`config.mk`:
```
export PLATFORM = ihp-sg13g2
export DESIGN_NAME = pow2_lut_div_flat
export DESIGN_NICKNAME = d
export VERILOG_FILES = /design/src/rtl/pow2_lut_div_if.sv /design/src/rtl/pow2_lut_div.sv /design/src/flat_wrapper.sv
export SDC_FILE = /design/constraint.sdc
export NUM_CORES = 1
export LEC_CHECK = 0
export BUFFER_PORTS_ARGS = -buffer_cell sg13g2_buf_2
export CAP_MARGIN = 20
export CORE_ASPECT_RATIO = 1.5
export CORE_MARGIN = 22
export CORE_UTILIZATION = 44
export DETAILED_ROUTE_END_ITERATION = 8
export PLACE_DENSITY_LB_ADDON = 0.15
export REMOVE_ABC_BUFFERS = 1
export SLEW_MARGIN = 0
export SYNTH_ARGS = -nofsm -noshare
export SYNTH_HDL_FRONTEND = slang
export SYNTH_SLANG_ARGS = --single-unit
export TNS_END_PERCENT = 1
```
`constraint.sdc`:
```
create_clock -name clk -period 2.8 [get_ports clk]
set_input_delay 0.14 -clock clk [delete_from_list [all_inputs] [get_ports clk]]
set_output_delay 0.14 -clock clk [all_outputs]
set_load 0.02 [all_outputs]
```
`src/rtl/pow2_lut_div_if.sv`:
```
// rtl/pow2_lut_div_if.sv - operand/result handshake bundle for pow2_lut_div
interface pow2_lut_div_if #(
  parameter int DATA_W = 16
);
  logic              in_valid;
  logic              in_ready;
  logic [DATA_W-1:0] dividend;
  logic [DATA_W-1:0] divisor;
  logic              out_valid;
  logic              out_ready;
  logic [DATA_W-1:0] quotient;
  logic [DATA_W-1:0] remainder;
  logic              div_by_zero;
  logic              overflow;
  logic              busy;

  modport master (
    output in_valid, dividend, divisor, out_ready,
    input  in_ready, out_valid, quotient, remainder, div_by_zero, overflow, busy
  );

  modport slave (
    input  in_valid, dividend, divisor, out_ready,
    output in_ready, out_valid, quotient, remainder, div_by_zero, overflow, busy
  );
endinterface

```
`src/rtl/pow2_lut_div.sv`:
```
// rtl/pow2_lut_div.sv - iterative unsigned divider using a power-of-two weight table
// Restoring division over ITERS table weights; quotients of 2^ITERS or more saturate and flag overflow.
module pow2_lut_div #(
  parameter int DATA_W = 16,
  parameter int ITERS  = 7
) (
  input logic           clk,
  input logic           rst,
  pow2_lut_div_if.slave io
);
  localparam int EXT_W = DATA_W + ITERS;
  localparam int IDX_W = (ITERS > 1) ? $clog2(ITERS) : 1;
  localparam logic [IDX_W-1:0]  LAST_IDX = IDX_W'(ITERS - 1);
  localparam logic [DATA_W-1:0] Q_SAT    = DATA_W'((1 << ITERS) - 1);

  typedef enum logic [1:0] {
    IDLE,
    RUN,
    DONE
  } state_e;

  state_e            state_q, state_d;
  logic [DATA_W-1:0] r_q, r_d;
  logic [DATA_W-1:0] d_q, d_d;
  logic [DATA_W-1:0] q_q, q_d;
  logic [IDX_W-1:0]  idx_q, idx_d;
  logic [DATA_W-1:0] quo_q, quo_d;
  logic [DATA_W-1:0] rem_q, rem_d;
  logic              dbz_q, dbz_d;
  logic              ovf_q, ovf_d;

  logic [ITERS-1:0] weight_tbl [ITERS];

  for (genvar gi = 0; gi < ITERS; gi++) begin : g_weight
    assign weight_tbl[gi] = ITERS'(1) << (ITERS - 1 - gi);
  end

  logic [IDX_W-1:0]  shamt;
  logic [EXT_W-1:0]  r_ext;
  logic [EXT_W-1:0]  dw_ext;
  logic [DATA_W-1:0] weight;
  logic              take;
  logic [DATA_W-1:0] r_step;
  logic [DATA_W-1:0] q_step;

  // D*W is a shift by log2(W); the compare is done wide so large D*W never wraps.
  always_comb begin
    shamt  = LAST_IDX - idx_q;
    r_ext  = {{ITERS{1'b0}}, r_q};
    dw_ext = {{ITERS{1'b0}}, d_q} << shamt;
    weight = {{(DATA_W - ITERS){1'b0}}, weight_tbl[idx_q]};
    take   = (r_ext >= dw_ext);
    r_step = take ? (r_q - dw_ext[DATA_W-1:0]) : r_q;
    q_step = take ? (q_q + weight) : q_q;
  end

  always_comb begin
    state_d = state_q;
    r_d     = r_q;
    d_d     = d_q;
    q_d     = q_q;
    idx_d   = idx_q;
    quo_d   = quo_q;
    rem_d   = rem_q;
    dbz_d   = dbz_q;
    ovf_d   = ovf_q;
    unique case (state_q)
      IDLE: begin
        if (io.in_valid) begin
          q_d     = '0;
          idx_d   = '0;
          ovf_d   = 1'b0;
          d_d     = io.divisor;
          state_d = RUN;
          if (io.divisor == '0) begin
            // Zero divisor: result is loaded now, RUN is a single pass-through cycle.
            dbz_d = 1'b1;
            quo_d = '1;
            rem_d = io.dividend;
            r_d   = '0;
          end else begin
            dbz_d = 1'b0;
            r_d   = io.dividend;
          end
        end
      end
      RUN: begin
        if (dbz_q) begin
          state_d = DONE;
        end else begin
          r_d   = r_step;
          q_d   = q_step;
          idx_d = idx_q + 1'b1;
          if (idx_q == LAST_IDX) begin
            state_d = DONE;
            idx_d   = '0;
            ovf_d   = (r_step >= d_q);
            quo_d   = (r_step >= d_q) ? Q_SAT : q_step;
            rem_d   = r_step;
          end
        end
      end
      DONE: begin
        if (io.out_ready) begin
          state_d = IDLE;
        end
      end
      default: state_d = IDLE;
    endcase
  end

  always_ff @(posedge clk) begin
    if (rst) begin
      state_q <= IDLE;
      r_q     <= '0;
      d_q     <= '0;
      q_q     <= '0;
      idx_q   <= '0;
      quo_q   <= '0;
      rem_q   <= '0;
      dbz_q   <= 1'b0;
      ovf_q   <= 1'b0;
    end else begin
      state_q <= state_d;
      r_q     <= r_d;
      d_q     <= d_d;
      q_q     <= q_d;
      idx_q   <= idx_d;
      quo_q   <= quo_d;
      rem_q   <= rem_d;
      dbz_q   <= dbz_d;
      ovf_q   <= ovf_d;
    end
  end

  assign io.in_ready    = (state_q == IDLE);
  assign io.out_valid   = (state_q == DONE);
  assign io.busy        = (state_q != IDLE);
  assign io.quotient    = quo_q;
  assign io.remainder   = rem_q;
  assign io.div_by_zero = dbz_q;
  assign io.overflow    = ovf_q;
endmodule

```
`src/flat_wrapper.sv`:
```
// flat-port wrapper written by rule: the top's interface ports become plain ports
module pow2_lut_div_flat 
#(
  parameter int DATA_W = 16,
  parameter int ITERS  = 7
)
  (clk, rst, io_in_valid, io_dividend, io_divisor, io_out_ready, io_in_ready, io_out_valid, io_quotient, io_remainder, io_div_by_zero, io_overflow, io_busy);
  pow2_lut_div_if #(.DATA_W(DATA_W)) io_i ();
  input logic clk;
  input logic rst;
  input wire logic [$bits(io_i.in_valid)-1:0] io_in_valid;
  input wire logic [$bits(io_i.dividend)-1:0] io_dividend;
  input wire logic [$bits(io_i.divisor)-1:0] io_divisor;
  input wire logic [$bits(io_i.out_ready)-1:0] io_out_ready;
  output wire logic [$bits(io_i.in_ready)-1:0] io_in_ready;
  output wire logic [$bits(io_i.out_valid)-1:0] io_out_valid;
  output wire logic [$bits(io_i.quotient)-1:0] io_quotient;
  output wire logic [$bits(io_i.remainder)-1:0] io_remainder;
  output wire logic [$bits(io_i.div_by_zero)-1:0] io_div_by_zero;
  output wire logic [$bits(io_i.overflow)-1:0] io_overflow;
  output wire logic [$bits(io_i.busy)-1:0] io_busy;
  assign io_i.in_valid = io_in_valid;
  assign io_i.dividend = io_dividend;
  assign io_i.divisor = io_divisor;
  assign io_i.out_ready = io_out_ready;
  assign io_in_ready = io_i.in_ready;
  assign io_out_valid = io_i.out_valid;
  assign io_quotient = io_i.quotient;
  assign io_remainder = io_i.remainder;
  assign io_div_by_zero = io_i.div_by_zero;
  assign io_overflow = io_i.overflow;
  assign io_busy = io_i.busy;
  pow2_lut_div #(.DATA_W(DATA_W), .ITERS(ITERS)) u_core (.clk(clk), .rst(rst), .io(io_i));
endmodule
```
==> metrics.txt, run 1 <==
layout cell share with drive strength beyond 1 0.1345; die height 257.4 um; top cells by count, synth 114 x nor2_1, 96 x nand2_1, 87 x dfrbpq_1; max-slew violations 0; Synth area leaders dfrbpq_1 32%, nor2_1 6.2%, o21ai_1 5.6%; CTS sink count 87; initial antenna violation count 0; WHS 0.02719 ns; Die Area 47950 um^2; grt ovf 0; Worst setup SP type register; Power Density 234.4 nW/um^2; Comb power frac 0.260; initial DRC count 589; Max-Slew Margin vs Limit 0.8527; Sw Ratio 0.2534; kind of critical path reg2reg; Period minus WS final 3.390 ns; worst skew pair latency 0.30 ns; Synth Flop Type dfrbpq_1; VDD IR max 7235 uV; setup slack, reg-to-reg -0.59 ns; Synth warnings 1; Crit Path Max Fanout 5; crit-path most repeated cell buf_1; Yosys reg bits 87; worst r2r dst u_core.io.quotient[14]$_SDFFE_PP0P_; Critical Path Start u_core.idx_q[1]$_SDFFE_PP0P_; GRT Util Overall 0.1004; CP cell instances mux2_1 -> mux2_1 -> buf_1 -> a21o_1 -> a221oi_1 -> nand4_1 -> buf_4 -> buf_1 -> a221oi_1 -> buf_2 -> or3_1 -> buf_1 -> a22oi_1 -> nor4_2 -> xnor2_1 -> nor2_1 -> or4_1 -> o21ai_1 -> buf_2 -> nand3_1 -> buf_8 -> o21ai_1; Ports 73; Clock Tree Buf Depth 2; global-route wire length before repair 54650 um; slack of the critical path -0.5899 ns; outcome complete, but fails checks; Cell variety after synth 42; final WL 34880 um; DRC 0; RD Place Congestion 0.5302; vias in the first global route 8268; fillcell total 1752; DR vias/cell 5.920; ANT nets after route 0; Initial DRT Pass Iterations 4; cell count after synthesis 971; nature of the critical path endpoint register; RSZ-0062 raised after global routing yes; crit path DAT 3.56 ns; vias 8454; tap cells 0; hold path startpoint io_divisor[7]; number of max-fanout violations in the final report 1; Starting Density 0.4442; failing checks fanout limit, setup timing; input/output buffers 72; root buffer cell buf_8; Post-DP HPWL 28200 um; largest net degree at the start of global routing 17; CTS tree done; n_diodes 0; core area 30080 um^2; max frequency 295.0 MHz; leakage power 857.1 nW; post-synth top area cell dfrbpq_1; critical path required time 2.97 ns; final net count 1457; Tightest Pin Transition 0.3693 ns; cts bufs inserted 17; setup violators final 21; share of the synthesized area in the top cell type 0.3191; Hold EP u_core.d_q[7]$_SDFFE_PP0P_; final hold vios 0; Sequential Power Share 0.426; Psw 1.050 mW; worst min-delay path class in2reg; max_cap viols 0; power share of the clock group 0.314; routed length per instance 24.42 um; H-Tree Depth 4; worst reg2reg path depth 22; Max stage delay on crit path 0.26 ns; FF-to-FF Start u_core.idx_q[1]$_SDFFE_PP0P_; Site Rows 56; Die Width 186.3 um; crit share post-route 1.211; synthesized area 13360 um^2; CP max-delay cell a221oi_1; Clock Skew 0.009555 ns; Syn Area/Cell 13.76 um^2; Reg clk slew, reported paths 0.03 ns; leading cell type by number of instances after synthesis nor2_1; Min-Delay Path Depth 3; Seq/Total Area, Yosys 0.3191; Area growth, synth to finish 32.24%; internal power 3.091 mW; dpl ws -0.6799 ns
==> worst max path at each step <==
stage	endpoint	slack [ns]	depth (start not counted)
after floorplan	u_core.io.quotient[13]$_SDFFE_PP0P_	-1.78	15
after global placement	u_core.io.quotient[15]$_SDFFE_PP0P_	-0.65	21
after detailed placement	u_core.io.quotient[14]$_SDFFE_PP0P_	-0.68	21
after CTS	u_core.io.quotient[14]$_SDFFE_PP0P_	-0.44	22
after global routing	u_core.io.quotient[14]$_SDFFE_PP0P_	-0.81	23
final	u_core.io.quotient[14]$_SDFFE_PP0P_	-0.59	22
==> flip-flops by register name, summed over array words and instances, names as in the netlist <==
register	count
u_core.q_q	16
u_core.io.div_by_zero	1
u_core.d_q	16
u_core.io.remainder	16
u_core.io.overflow	1
u_core.state_q	2
u_core.r_q	16
u_core.idx_q	3
u_core.io.quotient	16
==> final cells by class <==
cell class              instances  area [um^2]  area share
multi-input cells             725         7784      0.4406
flip-flops and latches         87         4267      0.2416
repair buffers                452         3903      0.2209
clock buffers                  17        749.3     0.04242
tie cells                      87        631.4     0.03574
inverters                      51        283.0     0.01602
clock inverters                 9        48.99    0.002773
==> power by group through the flow <==
stage,clock (mW),sequential (mW),combinational [mW]
final,1.30,1.76,1.08
after global placement,0,1.78,0.955
after floorplan,0,1.79,0.513
after detailed placement,0,1.78,0.958
after global routing,1.37,1.77,1.19
after CTS,1.33,1.76,1.03
==> metrics by stage <==
stage	setup TNS [ns]	instance area [um^2]	utilization	total power [mW]	instances
after floorplan	-82.38	12890	-	2.301	950
after global placement	-11.22	16060	0.5338	2.732	1339
after detailed placement	-12.03	16060	0.5338	2.737	1339
after CTS	-7.276	17510	0.5823	4.124	1417
after global routing	-15.11	17670	0.5874	4.327	1428
final	-9.327	17670	0.5874	4.142	1428
==> critical path, delay by kind of cell (launching register included) <==
| family | cells | cell delay, ns |
|---|---|---|
| DFF | 1 | 0.21 |
| muxes | 2 | 0.32 |
| and+or+nand+nor | 6 | 0.84 |
| buffers and inverters | 7 | 0.81 |
| AOI/OAI and AO/OA | 6 | 0.93 |
| xor gates and xnor gates | 1 | 0.16 |
==> routing by layer <==
metal	track usage	wire length, um
Metal5	0	1
Metal4	0.004991	2312
Metal3	0.1380	13390
Metal2	0.2746	19180
==> kinds of logic after synthesis <==
logic type | Yosys count | share of synthesized area
buf+inv | 158 | 0.1024
compound gates | 253 | 0.2000
mux | 39 | 0.07430
simple gates | 394 | 0.2613
other cells | 1 | 0.0005433
flops | 87 | 0.3191
xor+xnor | 39 | 0.04238
==> layout by cell type (no fill, tap or decap), drive strengths merged, types with 19 or more instances in the layout <==
master / synthesis / routed
mux2: 25 / 25
buf: 107 / 461
nor3: 27 / 27
o21ai: 83 / 83
a21oi: 79 / 79
nand2: 98 / 98
dfrbpq: 87 / 87
inv: 51 / 60
a221oi: 44 / 44
tiehi: 1 / 87
nor2: 117 / 117
nor2b: 19 / 19
nand3: 19 / 19
and2: 27 / 27
a22oi: 31 / 31
xnor2: 31 / 31
==> repair_timing <==
action                                 4_1_cts  5_1_grt
pin swaps                                   30       27
endpoints found under the hold margin        8        0
resized for setup                           34       17
setup buffers                               45       12
cloned                                       0        0
setup endpoints to repair                   27       34
hold buffers                                 8        0
(Power assumes the default switching activity.)
==> run 2: changes to the inputs <==
- PLACE_DENSITY_LB_ADDON: 0.15 -> unset
==> run 2 against run 1 <==
The flow still finishes with violations (fanout limit, setup timing); hold slack got worse by 0.0054 ns; clock power is essentially flat; worst setup slack improved by 0.096 ns; largest power group unchanged.
==> metrics.txt, run 2 (synthesized netlist as in run 1, its figures left out) <==
outcome complete, but fails checks (unchanged); failing checks fanout limit, setup timing (unchanged); nature of the critical path endpoint register (unchanged); layout cell share with drive strength beyond 1 0.1249 (was 0.1345); Area growth, synth to finish 29.17% (was 32.24%); grt ovf 0 (unchanged); final net count 1430 (was 1457); Sw Ratio 0.2542 (was 0.2534); input/output buffers 72 (unchanged); initial antenna violation count 0 (unchanged); kind of critical path reg2reg (unchanged); critical path required time 2.97 ns (about the same); Ports 73 (unchanged); GRT Util Overall 0.09976 (was 0.1004); Die Area 47950 um^2 (unchanged); crit path DAT 3.46 ns (was 3.56 ns); Initial DRT Pass Iterations 4 (unchanged); Clock Skew 0.01046 ns (was 0.009555 ns); Comb power frac 0.249 (was 0.260); # placed instances 1322 (was 1339); core area 30080 um^2 (unchanged); Max stage delay on crit path 0.24 ns (was 0.26 ns); DRT Metal2 WL 18700 um (was 19180 um); worst skew pair latency 0.30 ns (about the same); WHS 0.02177 ns (was 0.02719 ns); Reg clk slew, reported paths 0.03 ns (about the same); final WL 34640 um (was 34880 um); vias in the first global route 8162 (was 8268); vias 8407 (was 8454); Sequential Power Share 0.432 (was 0.426); internal power 3.053 mW (was 3.091 mW); root buffer cell buf_8 (unchanged); worst path bufs/invs 7 (unchanged); die height 257.4 um (unchanged); DRC 0 (unchanged); Site Rows 56 (unchanged); most frequent cells in the layout 305 x buf_1, 114 x nor2_1, 101 x buf_2 (was 309 x buf_1, 116 x buf_2, 113 x nor2_1); Clock Tree Buf Depth 2 (unchanged); slack of the critical path -0.4943 ns (was -0.5899 ns); power share of the clock group 0.319 (was 0.314); CP delay by family, top compound AO/OA/AOI/OAI gates (unchanged); global-route wire length before repair 54080 um (was 54650 um); dpl ws -0.6471 ns (was -0.6799 ns); final hold vios 0 (unchanged); leakage power 889.1 nW (was 857.1 nW); worst min-delay path class in2reg (unchanged); largest net degree at the start of global routing 17 (unchanged); uppermost layer routed Metal5 (unchanged); CP max-delay cell a221oi_1 (unchanged); commonest non-fill, non-tap cell in the layout buf_1 (unchanged); post-route setup TNS -8.020 ns (was -9.327 ns); Crit Path Max Fanout 6 (was 5); max_cap viols 0 (unchanged); Max-Slew Margin vs Limit 0.8380 (was 0.8527); tap cells 0 (unchanged); total power 4.095 mW (was 4.142 mW); max-slew violations 0 (unchanged); Starting Density 0.4442 (unchanged); CTS tree done (unchanged); crit share post-route 1.177 (was 1.211); Psw 1.041 mW (was 1.050 mW); RSZ-0062 raised after global routing yes (unchanged); RD Place Congestion 0.5395 (was 0.5302); cts bufs inserted 17 (unchanged); CTS sink count 87 (unchanged); H-Tree Depth 4 (unchanged); setup violators final 20 (was 21); Die Width 186.3 um (unchanged); ANT nets after route 0 (unchanged); Metal3 WL 12750 um (was 13390 um); number of max-fanout violations in the final report 1 (unchanged); Final Instance Area 17260 um^2 (was 17670 um^2); initial DRC count 558 (was 589); Tightest Pin Transition 0.4062 ns (was 0.3693 ns); DR WL Metal4 3182 um (was 2312 um); CP cell instances buf_8 -> nand2_2 -> xnor2_1 -> buf_8 -> mux2_2 -> a221oi_1 -> buf_1 -> nor4_2 -> a221oi_1 -> buf_2 -> or3_1 -> nand3_1 -> a21oi_2 -> xnor2_1 -> buf_1 -> a221oi_1 -> or4_1 -> o21ai_1 -> buf_1 -> nand3_1 -> buf_4 -> o21ai_1 (was mux2_1 -> mux2_1 -> buf_1 -> a21o_1 -> a221oi_1 -> nand4_1 -> buf_4 -> buf_1 -> a221oi_1 -> buf_2 -> or3_1 -> buf_1 -> a22oi_1 -> nor4_2 -> xnor2_1 -> nor2_1 -> or4_1 -> o21ai_1 -> buf_2 -> nand3_1 -> buf_8 -> o21ai_1); Post-DP HPWL 28080 um (was 28200 um); VDD IR max 3348 uV (was 7235 uV); final cell count without fillers 1401 (was 1428); routed length per instance 24.73 um (was 24.42 um); Worst setup SP type register (unchanged); post-layout util 0.5738 (was 0.5874); max frequency 303.6 MHz (was 295.0 MHz); DR vias/cell 6.001 (was 5.920); Period minus WS final 3.294 ns (was 3.390 ns); Cell Area, Placed 15860 um^2 (was 16060 um^2); n_diodes 0 (unchanged); Power Density 237.3 nW/um^2 (was 234.4 nW/um^2)
run 2: repair_timing:
item | CTS | global route
setup buffers | 52 | 1
hold buffers | 1 | 1
endpoints found under the setup margin | 28 | 34
gates cloned | 0 | 0
gates resized for setup | 30 | 16
pin swaps | 35 | 16
hold endpoints to repair | 1 | 1
run 2: layout make-up:
cell class,instances,area [um^2]
fill,1730,12820
multi-input combinational,725,7778
sequential,87,4266
timing repair buffer,425,3500
clock buffer,17,749.3
tie,87,631.4
inverter,51,283.0
clock inverter,9,48.99
run 2: worst register-to-register path, stage delays in order, from the launching register on:
cell and delay (ns):
dfrbpq_2 0.21, buf_8 0.08, nand2_2 0.07, xnor2_1 0.11, buf_8 0.12, mux2_2 0.20
a221oi_1 0.23, buf_1 0.14, nor4_2 0.06, a221oi_1 0.24, buf_2 0.15, or3_1 0.12
nand3_1 0.13, a21oi_2 0.11, xnor2_1 0.13, buf_1 0.12, a221oi_1 0.09, or4_1 0.23
o21ai_1 0.20, buf_1 0.12, nand3_1 0.09, buf_4 0.12, o21ai_1 0.10
run 2: worst paths after layout:
| path | end | from | slack, ns | depth (start not counted) |
|---|---|---|---|---|
| hold / removal | u_core.d_q[13]$_SDFFE_PP0P_ | io_divisor[13] | 0.02 | 3 |
| setup / recovery | u_core.io.quotient[8]$_SDFFE_PP0P_ | u_core.idx_q[1]$_SDFFE_PP0P_ | -0.49 | 22 |
| hold reg to reg | u_core.io.remainder[7]$_SDFFE_PP0P_ | u_core.io.remainder[7]$_SDFFE_PP0P_ | 0.29 | 2 |
| setup reg to reg | u_core.io.quotient[8]$_SDFFE_PP0P_ | u_core.idx_q[1]$_SDFFE_PP0P_ | -0.49 | 22 |
run 2: power groups by stage:
stage / Clock [mW] / Sequential (mW) / Combinational [mW]
floorplan: 0 / 1.79 / 0.513
global placement: 0 / 1.78 / 0.924
detailed placement: 0 / 1.78 / 0.930
CTS: 1.33 / 1.77 / 0.986
global route: 1.38 / 1.77 / 1.12
finish: 1.31 / 1.77 / 1.02
run 2: layer usage:
metal	track usage	up-vias
Metal5	0	-
Metal1	-	4244
Metal3	0.1291	385
Metal4	0.01036	2
Metal2	0.2776	3776
==> run 3: changes to the inputs <==
- ABC_AREA: unset -> 1
- CORE_UTILIZATION: 44 -> 45
- PLACE_DENSITY: unset -> 0.67
==> run 3 against run 2 <==
The run still ends with fanout limit, setup timing unresolved; global-route usage decreased by 0.45 points; core utilization increased by 7.0 points; hold slack improved by 0.0036 ns; final cell count decreased by 5.9%; total power increased by 28%; combinational power increased by 92%; clock power about the same; via count decreased by 14%; critical endpoint is now u_core.io.quotient[6]$_SDFFE_PP0P_; largest cell class unchanged; highest routed layer is now Metal4.
==> metrics.txt, run 3 <==
routed length per instance 21.53 um (was 24.73 um); crit path DAT 3.58 ns (was 3.46 ns); Max-Slew Margin vs Limit 0.8812 (was 0.8380); Initial DRT Pass Iterations 4 (unchanged); grt ovf 0 (unchanged); Min-Delay Path Depth 3 (unchanged); crit share post-route 1.216 (was 1.177); Seq/Total Area, Yosys 0.3870 (was 0.3191); Synth area leaders dfrbpq_1 39%, a21oi_1 11%, nand2_1 10% (was dfrbpq_1 32%, nor2_1 6.2%, o21ai_1 5.6%); nature of the critical path endpoint register (unchanged); initial DRC count 437 (was 558); worst reg2reg path depth 40 (was 22); Area growth, synth to finish 40.48% (was 29.17%); CTS hold repair buffers 0 (was 1); Synth Flop Type dfrbpq_1 (unchanged); crit-path most repeated cell nand2_2; Starting Density 0.4581 (was 0.4442); post-synthesis compound-gate area fraction 0.2232 (was 0.2000); Synth warnings 1 (unchanged); setup violators final 28 (was 20); CP max-delay cell dfrbpq_2 (was a221oi_1); Site Rows 50 (was 56); Clock Tree Buf Depth 2 (unchanged); final net count 1348 (was 1430); final WL 28400 um (was 34640 um); tap cells 0 (unchanged); vias in the first global route 6733 (was 8162); top cells by count, synth 158 x nand2_1, 128 x a21oi_1, 100 x inv_1 (was 114 x nor2_1, 96 x nand2_1, 87 x dfrbpq_1); worst skew pair latency 0.30 ns (about the same); setup slack, reg-to-reg -0.61 ns (was -0.49 ns); simple-gate area share of the yosys netlist 0.2453 (was 0.2613); ANT nets after route 0 (unchanged); Power Density 339.6 nW/um^2 (was 237.3 nW/um^2); Worst setup SP type register (unchanged); worst min-delay path class in2reg (unchanged); XOR/XNOR Fraction of Synth Area 0.03295 (was 0.04238); Final Instance Area 15470 um^2 (was 17260 um^2); Syn Area/Cell 12.73 um^2 (was 13.76 um^2); input/output buffers 72 (unchanged); final hold vios 0 (unchanged); worst r2r dst u_core.io.quotient[6]$_SDFFE_PP0P_ (was u_core.io.quotient[8]$_SDFFE_PP0P_); Clock Skew 0.01094 ns (was 0.01046 ns); slack of the critical path -0.6050 ns (was -0.4943 ns); GR Util Metal4 0.006578 (was 0.01036); max_cap viols 0 (unchanged); cts bufs inserted 17 (unchanged); RD Place Congestion 0.4875 (was 0.5395); DR vias/cell 5.478 (was 6.001); synthesized area 11010 um^2 (was 13360 um^2); Post-DP HPWL 21380 um (was 28080 um); fillcell total 1339 (was 1730); share of the synthesized area in the top cell type 0.3870 (was 0.3191); root buffer cell buf_8 (unchanged); number of max-fanout violations in the final report 1 (unchanged); CTS sink count 87 (unchanged); post-synth top area cell dfrbpq_1 (unchanged); Most Crowded Layer GR Metal2 (unchanged); Metal2 Usage GRT 0.2798 (was 0.2776); kind of critical path reg2reg (unchanged); H-Tree Depth 4 (unchanged); Ports 73 (unchanged); final cell count without fillers 1319 (was 1401); Cell Area, Placed 13650 um^2 (was 15860 um^2); Hold EP u_core.d_q[11]$_SDFFE_PP0P_ (was u_core.d_q[13]$_SDFFE_PP0P_); cell count after synthesis 865 (was 971); Yosys reg bits 87 (unchanged); post-layout util 0.6435 (was 0.5738); max-slew violations 0 (unchanged); initial antenna violation count 0 (unchanged); DRC 0 (unchanged); mux cell area share after synthesis 0.01647 (was 0.07430); largest family of logic cells by synthesized area simple AND/OR/NAND/NOR gates (unchanged); Max stage delay on crit path 0.21 ns (was 0.24 ns); RSZ-0062 raised after global routing yes (unchanged); most frequent cells in the layout 290 x buf_1, 127 x nand2_1, 109 x a21oi_1 (was 305 x buf_1, 114 x nor2_1, 101 x buf_2); Period minus WS final 3.405 ns (was 3.294 ns); GRT Util Overall 0.09529 (was 0.09976); leading cell type by number of instances after synthesis nand2_1 (was nor2_1); critical path required time 2.98 ns (was 2.97 ns); global-route wire length before repair 43380 um (was 54080 um); leakage power 612.2 nW (was 889.1 nW); die height 235.6 um (was 257.4 um); post-route setup TNS -12.06 ns (was -8.020 ns); CTS tree done (unchanged); max frequency 293.7 MHz (was 303.6 MHz); failing checks fanout limit, setup timing (unchanged); FF-to-FF Start u_core.idx_q[0]$_SDFFE_PP0P_ (was u_core.idx_q[1]$_SDFFE_PP0P_); largest net degree at the start of global routing 17 (unchanged); VDD IR max 14570 uV (was 3348 uV); Die Width 171.7 um (was 186.3 um); n_diodes 0 (unchanged); hold path startpoint io_divisor[11] (was io_divisor[13]); layout cell share with drive strength beyond 1 0.1645 (was 0.1249); Tightest Pin Transition 0.2979 ns (was 0.4062 ns); Metal3 Use GR 0.1151 (was 0.1291); vias 7226 (was 8407); Cell variety after synth 32 (was 42); outcome complete, but fails checks (unchanged); Die Area 40460 um^2 (was 47950 um^2); # placed instances 1215 (was 1322); commonest non-fill, non-tap cell in the layout buf_1 (unchanged); Reg clk slew, reported paths 0.03 ns (about the same); Crit Path Max Fanout 8 (was 6); core area 24040 um^2 (was 30080 um^2)
==> run 3: final cells by class <==
cell class / count / area, um^2 / area share
Clock buffer: 17 / 749.3 / 0.04843
Clock inverter: 9 / 48.99 / 0.003166
Inverter: 106 / 596.9 / 0.03858
Multi-Input combinational cell: 625 / 5973 / 0.3861
Sequential cell: 87 / 4266 / 0.2757
Tie cell: 87 / 631.4 / 0.04081
Timing Repair Buffer: 388 / 3206 / 0.2072
==> run 3: worst max-delay path, delay by kind of cell (launching register included) <==
family / cells / cell delay [ns]
AND/OR/NAND/NOR: 26 / 1.67
AO/OA/AOI/OAI: 3 / 0.20
XOR/XNOR: 2 / 0.28
buffers and inverters: 9 / 0.89
flip-flops: 1 / 0.21
==> run 3: how the worst max path moves through the flow <==
stage	start	to	slack, ns	cells past startpoint
final	u_core.idx_q[0]$_SDFFE_PP0P_	u_core.io.quotient[6]$_SDFFE_PP0P_	-0.61	40
after global placement	u_core.idx_q[0]$_SDFFE_PP0P_	u_core.io.quotient[11]$_SDFFE_PP0P_	-0.45	35
after detailed placement	u_core.idx_q[0]$_SDFFE_PP0P_	u_core.io.quotient[12]$_SDFFE_PP0P_	-0.56	36
after floorplan	u_core.idx_q[0]$_SDFFE_PP0P_	u_core.io.quotient[14]$_SDFFE_PP0P_	-0.92	37
after CTS	u_core.idx_q[1]$_SDFFE_PP0P_	u_core.io.quotient[12]$_SDFFE_PP0P_	-0.39	43
after global routing	u_core.idx_q[1]$_SDFFE_PP0P_	u_core.io.quotient[6]$_SDFFE_PP0P_	-0.85	40
==> run 3: repair_timing <==
| action | CTS | global route |
|---|---|---|
| resized for setup | 29 | 64 |
| cloned | 0 | 0 |
| setup buffers | 75 | 14 |
| setup endpoints to repair | 28 | 62 |
| pin swaps | 21 | 34 |
==> run 3: cell families (layout without fill, tap and decap cells) <==
| logic type | count (synthesis) | after routing |
|---|---|---|
| simple gates | 335 | 335 |
| compound gates | 255 | 255 |
| buf+inv | 152 | 520 |
| flops | 87 | 87 |
| xor+xnor | 25 | 25 |
| mux | 10 | 10 |
| other cells | 1 | 87 |
==> run 3: per-stage QoR <==
step                total power, mW  setup WS (ns)  hold WS [ns]
finish                        5.254        -0.6050       0.02535
global route                  5.528        -0.8533      0.006034
detailed placement            3.581        -0.5550        0.2982
CTS                           5.102        -0.3936      0.006980
global placement              3.564        -0.4464        0.2911
floorplan                     2.930        -0.9196        0.1899
==> run 3: layer usage <==
metal   wire, um  vias up
Metal2     16360     3188
Metal3      9517      312
Metal4      2523        0
Metal1         -     3726
Metal5         0        -
==> run 3: where the power goes <==
part           internal (mW)  total (mW)  switching, mW
clock network          0.865        1.28          0.420
registers               1.94        2.01         0.0784
logic                  0.856        1.96           1.10
